### config.mk
export PLATFORM = asap7
export DESIGN_NAME = amiq_stim_player
export DESIGN_NICKNAME = d
export VERILOG_FILES = /design/src/rtl/amiq_stim_player.sv
export SDC_FILE = /design/constraint.sdc
export NUM_CORES = 1
export LEC_CHECK = 0
export ABC_AREA = 1
export BUFFER_PORTS_ARGS = -buffer_cell BUFx2_ASAP7_75t_R
export CORE_UTILIZATION = 40
export CORNER = BC
export CTS_BUF_LIST = BUFx4_ASAP7_75t_R
export DETAILED_ROUTE_END_ITERATION = 12
export PLACE_DENSITY = 0.68
export SLEW_MARGIN = 30
export SYNTH_ARGS = -nofsm -noshare
export SYNTH_HDL_FRONTEND = slang
export SYNTH_SLANG_ARGS = --single-unit
### constraint.sdc
# times in ps, capacitances in fF
create_clock -name clk -period 442 [get_ports clk]
set_input_delay 22.1 -clock clk [delete_from_list [all_inputs] [get_ports clk]]
set_output_delay 22.1 -clock clk [all_outputs]
set_load 1 [all_outputs]
### src/rtl/amiq_stim_player.sv
// Multi-channel stimulus sequencer: per-channel FIFOs of (value, delay) pairs replayed concurrently on start.
// Optional feature macro: AMIQ_STIM_PLAYER_LOOP_EN (non-destructive replay plus the loop request).
module amiq_stim_player #(
  parameter int NCH   = 3,
  parameter int W     = 1,
  parameter int DEPTH = 32,
  parameter int DLY_W = 8,
  localparam int CH_W = (NCH > 1) ? $clog2(NCH) : 1,
  localparam int AW   = $clog2(DEPTH)
) (
  input  logic             clk,
  input  logic             rst,
  input  logic             load_valid,
  output logic             load_ready,
  input  logic [CH_W-1:0]  load_ch,
  input  logic [W-1:0]     load_value,
  input  logic [DLY_W-1:0] load_delay,
  input  logic             start,
  input  logic             flush,
  input  logic             loop,
  output logic [NCH*W-1:0] out,
  output logic [NCH-1:0]   out_vld,
  output logic             busy,
  output logic             done,
  output logic             err
);

  typedef enum logic {S_IDLE = 1'b0, S_RUN = 1'b1} state_t;

  state_t         r_state, w_state_nxt;
  logic           r_first, r_busy, r_done, r_err;
  logic           w_run, w_go, w_flush, w_acc, w_ch_ok, w_full_sel;
  logic           w_all_fin, w_restart;
  logic [NCH-1:0] w_full, w_fin;

  assign w_ch_ok   = {1'b0, load_ch} < (CH_W+1)'(NCH);
  assign w_all_fin = w_run && (&w_fin);

`ifdef AMIQ_STIM_PLAYER_LOOP_EN
  assign w_restart = w_all_fin && loop;
`else
  logic w_unused_loop;
  assign w_unused_loop = loop;
  assign w_restart     = 1'b0;
`endif

  // Full flag of the addressed channel; out-of-range channels never stall.
  always_comb begin
    // NOTE: every combinational output gets a default first so no latch is inferred.
    w_full_sel = 1'b0;
    for (int i = 0; i < NCH; i++) begin
      if (load_ch == CH_W'(i)) w_full_sel = w_full[i];
    end
  end

  always_ff @(posedge clk or posedge rst) begin
    // NOTE: sequential state uses non-blocking assignments only.
    if (rst) r_state <= S_IDLE;
    else     r_state <= w_state_nxt;
  end

  always_comb begin
    w_state_nxt = r_state;
    case (r_state)
      S_IDLE:  if (start && !flush) w_state_nxt = S_RUN;
      S_RUN:   if (w_all_fin && !w_restart) w_state_nxt = S_IDLE;
      default: w_state_nxt = S_IDLE;
    endcase
  end

  always_comb begin
    w_run      = (r_state == S_RUN);
    w_go       = (r_state == S_IDLE) && start && !flush;
    w_flush    = (r_state == S_IDLE) && flush;
    load_ready = (r_state == S_IDLE) && !start && !flush && (!w_ch_ok || !w_full_sel);
    w_acc      = load_valid && load_ready;
  end

  always_ff @(posedge clk or posedge rst) begin
    if (rst) begin
      r_first <= 1'b0;
      r_busy  <= 1'b0;
      r_done  <= 1'b0;
      r_err   <= 1'b0;
    end else begin
      r_first <= w_go;
      r_busy  <= w_run;
      r_done  <= w_all_fin && !w_restart;
      r_err   <= r_err | (w_acc && !w_ch_ok);
    end
  end

  assign busy = r_busy;
  assign done = r_done;
  assign err  = r_err;

  for (genvar g = 0; g < NCH; g++) begin : g_ch
    logic [W+DLY_W-1:0] r_mem [DEPTH];
    logic [AW:0]        r_rd, r_wr;
    logic [DLY_W-1:0]   r_cnt;
    logic               r_act, r_vld;
    logic [W-1:0]       r_out;
    logic [AW:0]        w_raddr;
    logic [W+DLY_W-1:0] w_rdata;
    logic               w_wr, w_pop, w_empty;

`ifdef AMIQ_STIM_PLAYER_LOOP_EN
    logic [AW:0] r_rd0;

    // Run-start read position, restored when a pass completes.
    always_ff @(posedge clk or posedge rst) begin
      if (rst)          r_rd0 <= '0;
      else if (w_flush) r_rd0 <= '0;
      else if (w_go)    r_rd0 <= r_rd;
    end

    assign w_raddr = w_restart ? r_rd0 : r_rd;
`else
    assign w_raddr = r_rd;
`endif

    assign w_empty   = (r_rd == r_wr);
    assign w_full[g] = (r_rd[AW] != r_wr[AW]) && (r_rd[AW-1:0] == r_wr[AW-1:0]);
    assign w_wr      = w_acc && (load_ch == CH_W'(g));
    assign w_rdata   = r_mem[w_raddr[AW-1:0]];
    assign w_pop     = w_run && (w_raddr != r_wr) &&
                       (r_first || w_restart || (r_act && r_cnt == '0));
    assign w_fin[g]  = r_first ? w_empty : (!r_act || (r_cnt == '0 && w_empty));

    // NOTE: the storage array has no reset; the pointers alone define what is valid.
    always_ff @(posedge clk) begin
      if (w_wr) r_mem[r_wr[AW-1:0]] <= {load_value, load_delay};
    end

    always_ff @(posedge clk or posedge rst) begin
      if (rst) begin
        r_rd  <= '0;
        r_wr  <= '0;
        r_cnt <= '0;
        r_act <= 1'b0;
        r_out <= '0;
        r_vld <= 1'b0;
      end else begin
        r_vld <= w_pop;
        if (w_flush) begin
          r_rd <= '0;
          r_wr <= '0;
        end else begin
          if (w_wr) r_wr <= r_wr + 1'b1;
          if (w_pop) r_rd <= w_raddr + 1'b1;
`ifdef AMIQ_STIM_PLAYER_LOOP_EN
          else if (w_all_fin) r_rd <= r_rd0;
`endif
        end
        // Counter holds the remaining extra cycles of the entry on the output.
        if (w_pop) begin
          r_out <= w_rdata[W+DLY_W-1:DLY_W];
          r_cnt <= w_rdata[DLY_W-1:0];
          r_act <= 1'b1;
        end else if (r_act && r_cnt != '0) begin
          r_cnt <= r_cnt - 1'b1;
        end else begin
          r_act <= 1'b0;
        end
      end
    end

    assign out[g*W +: W] = r_out;
    assign out_vld[g]    = r_vld;
  end

endmodule

Word-level counts from Yosys, hierarchy flattened

Memories as Yosys holds them, arrays and structs flattened.
Cells that the tools add are included.

Bits in registers: 74
Memory bits (writable): 864
Output and inout port bits: 10
Word-level logic and storage cells: 156
Memories: 3

Memory list:

| memory        | depth | bits a word | read ports | clocked after memory_dff | wr ports | line | RTL |
|---|---|---|---|---|---|---|---|
| g_ch[0].r_mem | 32    | 9           | 1          | 0                        | 1        | 98   | `logic [W+DLY_W-1:0] r_mem [DEPTH];` |
| g_ch[1].r_mem | 32    | 9           | 1          | 0                        | 1        | 98   |  |
| g_ch[2].r_mem | 32    | 9           | 1          | 0                        | 1        | 98   |  |

Add/sub/neg operators: 9
Magnitude comparators: 1
Equal/unequal tests: 17
Multiplexer cells: 39
Bitwise gates (word level): 2
Reduce and logical (&&, ||, !) cells: 62

Operators with widths:

| cell                                                 | count |
|---|---|
| 2-to-1 mux 6 bit                                     | 12 |
| 2-to-1 mux 8 bit                                     | 6 |
| adder 6 x 1 -> 6 bit (second input constant)         | 6 |
| logical AND 1 bit                                    | 31 |
| logical NOT 8 bit                                    | 3 |
| nonzero test 8 bit                                   | 3 |
| subtractor 8 x 1 -> 8 bit (second input constant)    | 3 |
| 2-to-1 mux 1 bit                                     | 20 |
| equality test 6 bit                                  | 3 |
| inequality test 6 bit                                | 3 |
| nonzero test 2 bit                                   | 9 |
| equality test 5 bit                                  | 3 |
| logical NOT 1 bit                                    | 7 |
| logical OR 1 bit                                     | 7 |
| inequality test 2 bit (second input constant)        | 3 |
| inequality test 1 bit                                | 3 |
| AND reduction 3 bit                                  | 1 |
| equality test 2 x 1 -> 1 bit (second input constant) | 1 |
| equality test 2 bit (second input constant)          | 1 |
| logical NOT 2 bit                                    | 1 |
| < comparator 2 bit (second input constant)           | 1 |
| one-hot mux 1 bit (2 select lines)                   | 1 |
| inverter 1 bit                                       | 1 |
| OR 1 bit                                             | 1 |

Depth between registers and ports, before layout

Depth after elaboration: 12
Gate-level depth with buffers: 12
Gate-level depth less buffers: 10

Worst setup path after synthesis

OpenSTA, ideal clock, no wires.

Path kind: flip-flop to flip-flop
Start: reg g_ch[1].r_wr[3]
End: mem g_ch[1].r_mem[0][8] (netlist name)
Library setup time: 15.0 ps
Data arrival time: 244.0 ps
Data required time: 427.0 ps
Setup slack: 183.0 ps
Cell stages (with the launch flop): 13
Path buffers: 3
Clock period less this slack: 259.0 ps
Cells stage by stage: DFFASRHQNx1 BUFx3 XOR2x2 OR2x2 NOR2x1 NAND2x1 NAND2x2 NOR3x2 NAND2x2 BUFx6f BUFx3 OAI21x1 NAND2x1

Word-level cells in the longest chain between the ends: 11

Ends and longest elaborated chain:

| item                                   | line | RTL |
|---|---|---|
| start, declared                        | 99   | `logic [AW:0] r_rd, r_wr;` |
| start signal, assigned                 | 149  | `if (w_wr) r_wr <= r_wr + 1'b1;` |
| equality test 5 bit                    | 123  | `assign w_full[g] = (r_rd[AW] != r_wr[AW]) && (r_rd[AW-1:0] == r_wr[AW-1:0]);` |
| logical AND 1 bit                      | 123  |  |
| 2-to-1 mux 1 bit (2 in a row)          | 52   | `if (load_ch == CH_W'(i)) w_full_sel = w_full[i];` |
| logical NOT 1 bit                      | 75   | `load_ready = (r_state == S_IDLE) && !start && !flush && (!w_ch_ok \|\| !w_full_sel);` |
| logical OR 1 bit                       | 75   |  |
| logical AND 1 bit                      | 75   |  |
| logical AND 1 bit                      | 76   | `w_acc = load_valid && load_ready;` |
| logical AND 1 bit                      | 124  | `assign w_wr = w_acc && (load_ch == CH_W'(g));` |
| 2-to-1 mux 1 bit                       | 132  | `if (w_wr) r_mem[r_wr[AW-1:0]] <= {load_value, load_delay};` |
| 2-to-1 mux 1 bit (implied by the code) | 132  |  |
| end, declared                          | 98   |  |

Several ways; a longest one is shown, not always the timed one.

Worst setup path in the final report

Start: reg g_ch[0].r_wr[3]
End: mem g_ch[2].r_mem[22][2] (netlist name)

Word-level cells in the longest chain between the ends: 12

Ends and longest elaborated chain:

| item                                   | line |
|---|---|
| start, declared                        | 99 |
| start signal, assigned                 | 149 |
| equality test 5 bit                    | 123 |
| logical AND 1 bit                      | 123 |
| 2-to-1 mux 1 bit (3 in a row)          | 52 |
| logical NOT 1 bit                      | 75 |
| logical OR 1 bit                       | 75 |
| logical AND 1 bit                      | 75 |
| logical AND 1 bit                      | 76 |
| logical AND 1 bit                      | 124 |
| 2-to-1 mux 1 bit                       | 132 |
| 2-to-1 mux 1 bit (implied by the code) | 132 |
| end, declared                          | 98 |

No other way between the ends.

==> impl_metrics.env <==
export IMPL_stdcell_count=7541
export IMPL_via_per_inst=7.84
export IMPL_critPathBufInv=4
export IMPL_grt_max_degree=94
export IMPL_ys_seq_area_frac=0.318
export IMPL_num_fill_cells=10374
export IMPL_final_net_count=6995
export IMPL_place_inst=7160
export IMPL_synth_top_area_share=0.286
export IMPL_finalSetupViolCount=0
export IMPL_fin_ws_ps=81.6
export IMPL_clk_latency_ps=99
export IMPL_status="complete, no violations"
export IMPL_async_reset_ff_frac=0.0789
export IMPL_wirelength_um=19700
export IMPL_diodes=0
export IMPL_final_hold_viol_count=0
export IMPL_cp_depth=12
export IMPL_rows=173
export IMPL_clock_skew_ps=7.95
export IMPL_gp_congestion=0.579
export IMPL_first_pass_iters=6
export IMPL_cp_top_family="simple AND/OR/NAND/NOR gates"
export IMPL_final_cell_area_um2=902
export IMPL_ios=27
export IMPL_p_leak_uw=0.574
export IMPL_yosysTopAreaCell="DFFHQNx1"
export IMPL_p_per_area_nw_per_um2=8590
export IMPL_grt_usage=0.0978
export IMPL_drive_gt1_frac=0.112
export IMPL_rsz0062_at_grt="no"
export IMPL_critical_path_class="flop to flop"
export IMPL_clock_sinks=938
export IMPL_h_tree_depth=4
export IMPL_syn2layout_area_growth_pct=2.51
export IMPL_holdPathStages=6
export IMPL_syn_area_um2=880
export IMPL_hp_class="primary input to flop"
export IMPL_cp_arrival_ps=453
export IMPL_setup_tns_ps=0
export IMPL_worst_pin_slew_ps=235
export IMPL_start_kind="flop"
export IMPL_fin_crit_sh=0.815
export IMPL_relSlewSlack=0.264
export IMPL_setup_worst_path_end_class="flop"
export IMPL_cts_root_buf="BUFx4"
export IMPL_overflow=0
export IMPL_numCtsBuffers=170
export IMPL_slew_viol_final=0
export IMPL_dp_slack_ps=97.5
export IMPL_die_area_um2=2390
export IMPL_port_buffers=25
export IMPL_synthDistinctLibCells=35
export IMPL_syn_area_per_cell_um2=0.125
export IMPL_chipWidth_um=48.9
export IMPL_power_total_uw=7750
export IMPL_start_util=0.402
export IMPL_dr_total_vias=59150
export IMPL_reg2reg_depth=12
export IMPL_synthCells=7033
export IMPL_wl_per_cell_um=2.61
export IMPL_ys_seq_elements=938
export IMPL_vdd_drop_max_mv=3.14
export IMPL_drc=0
export IMPL_grt_first_pass_wirelength_um=29900
export IMPL_die_h_um=48.9
export IMPL_detail_route_iter0_violations=961
export IMPL_ys_flop_type="DFFHQNx1"
export IMPL_crit_slowest_cell="DFFASRHQNx1"
export IMPL_cts_tree="built"
export IMPL_path_cells="XOR2x2, NOR2x1, INVx1, NOR2x1, AOI21x1, NAND3x2, NOR2x2, BUFx6f, NAND3x1, BUFx2, NAND2x1, BUFx2"
export IMPL_cp_required_ps=535
export IMPL_grt_pass1_vias=53633
export IMPL_core_area_um2=2190
export IMPL_min_period_ps=360
export IMPL_clockBufferDepth=3
export IMPL_cp_max_fo=30
export IMPL_yosys_top_cells_area="DFFHQNx1, NAND3x1, OAI21x1"
export IMPL_fmax_mhz=2770
export IMPL_max_cap_violations=0
export IMPL_max_stage_delay_ps=71
export IMPL_drtAntennaViolNets=0
export IMPL_clk_pin_slew_ps=14
export IMPL_yosys_warnings=1
export IMPL_placed_area_um2=865
export IMPL_dp_hpwl_um=12500
## cells in the mapped netlist, types with 3 or more instances
| master | count |
|---|---|
| BUFx6f | 113 |
| AO21x1 | 577 |
| NOR2x2 | 3 |
| AND4x1 | 9 |
| AO22x1 | 17 |
| OA21x2 | 56 |
| XNOR2x2 | 11 |
| OR3x1 | 4 |
| AOI22x1 | 39 |
| DFFHQNx1 | 864 |
| OR4x1 | 16 |
| AO221x1 | 4 |
| BUFx2 | 398 |
| OAI21x1 | 1039 |
| AND3x1 | 71 |
| AOI21x1 | 276 |
| INVx1 | 1056 |
| NOR3x1 | 6 |
| BUFx4f | 30 |
| NAND2x1 | 1236 |
| NAND2x2 | 4 |
| NAND3x1 | 871 |
| DFFASRHQNx1 | 74 |
| NOR2x1 | 86 |
| AND2x2 | 77 |
| BUFx4 | 4 |
| XOR2x2 | 36 |
| BUFx3 | 49 |
## cell usage in the layout (no fill, tap or decap), types with 2 or more instances in the layout
cell,n
NAND2x1,1236
INVx1,1049
OAI21x1,1039
NAND3x1,871
DFFHQNx1,864
AO21x1,577
BUFx4,286
AOI21x1,276
BUFx3,128
BUFx2,91
NOR2x1,86
AND2x2,77
DFFASRHQNx1,74
TIEHIx1,74
AND3x1,71
BUFx6f,60
OA21x2,56
AOI22x1,39
XOR2x2,36
INVx2,17
AO22x1,17
OR4x1,16
XNOR2x2,11
AND4x1,9
INVx4,7
INVx3,6
NOR3x1,6
BUFx16f,6
AO221x1,4
OR3x1,4
NAND2x2,4
NOR2x2,3
INVx5,2
## per-layer routing
metal / part of all wire / global-route usage / vias to the layer above / routed length, um
M7: 0 / 0 / - / 0
M6: 0.00010 / 0 / 2 / 2
M5: 0.018 / 0.0156 / 6 / 356
M4: 0.096 / 0.0207 / 321 / 1890
M3: 0.50 / 0.204 / 3111 / 9930
M2: 0.38 / 0.234 / 33240 / 7500
M1: - / - / 22470 / -
## kinds of logic (layout without fill, tap and decap cells)
| group | count (synthesis) | count (layout) | synth area share |
|---|---|---|---|
| AO/OA/AOI/OAI | 2010 | 2010 | 0.248 |
| XOR/XNOR | 47 | 47 | 0.00857 |
| buffers and inverters | 1651 | 1653 | 0.114 |
| flip-flops | 938 | 938 | 0.318 |
| other | 1 | 74 | 0.0000497 |
| AND/OR/NAND/NOR | 2386 | 2386 | 0.311 |
## metrics by stage
| step | hold WS (ps) | util |
|---|---|---|
| 4_1_cts | 0.306 | 0.411 |
| 2_1_floorplan | 23.6 | - |
| 3_3_place_gp | 41.5 | 0.395 |
| 3_5_place_dp | 41.7 | 0.395 |
| 5_1_grt | 3.48 | 0.412 |
| 6_report | 16.5 | 0.412 |
## worst paths after layout
path / start / to / slack [ps]
max in group asynchronous: rst / g_ch[2].r_cnt[1] / 375
hold reg to reg: g_ch[2].r_mem[10][0] / g_ch[2].r_mem[10][0] / 42
hold / removal: load_delay[3] / g_ch[2].r_mem[8][3] / 17
setup reg to reg: g_ch[0].r_wr[3] / g_ch[2].r_mem[22][2] / 82
min in group asynchronous: rst / err / 19
setup / recovery: g_ch[0].r_wr[3] / g_ch[2].r_mem[22][2] / 82
## final cells by class
class,instances,area [um^2],area share
multi-input cells,4443,500,0.554
flip-flops and latches,938,280,0.310
inverters,1056,46.3,0.0514
repair buffers,295,29.9,0.0331
clock buffers,277,28.3,0.0313
well taps,433,12.6,0.0140
tie cells,74,3.24,0.00359
clock inverters,25,1.78,0.00197
## worst register-to-register path, stage by stage (launching register included)
cell and delay [ps]:
DFFASRHQNx1 71, XOR2x2 37, NOR2x1 12, INVx1 9
NOR2x1 14, AOI21x1 13, NAND3x2 24, NOR2x2 55
BUFx6f 52, NAND3x1 32, BUFx2 17, NAND2x1 6
BUFx2 13
## sequential cells by signal, indices dropped and copies added (netlist names)
register,flops
r_state,1
g_ch.r_out,3
g_ch.r_rd,18
g_ch.r_mem,864
g_ch.r_cnt,24
g_ch.r_vld,3
err,1
g_ch.r_wr,18
r_first,1
done,1
g_ch.r_act,3
busy,1
## power by group
| part | total, uW | leakage [uW] | switching (uW) | internal (uW) |
|---|---|---|---|---|
| sequential | 3460 | 0.151 | 96.3 | 3360 |
| combinational | 1530 | 0.401 | 986 | 543 |
| clock | 2760 | 0.0223 | 1270 | 1500 |
## timing repair
action	in CTS	in global routing
setup buffers	0	0
hold buffers	72	3
gates resized for setup	0	0
hold endpoints to repair	427	16
No activity file was read; power rests on OpenSTA's default activity.
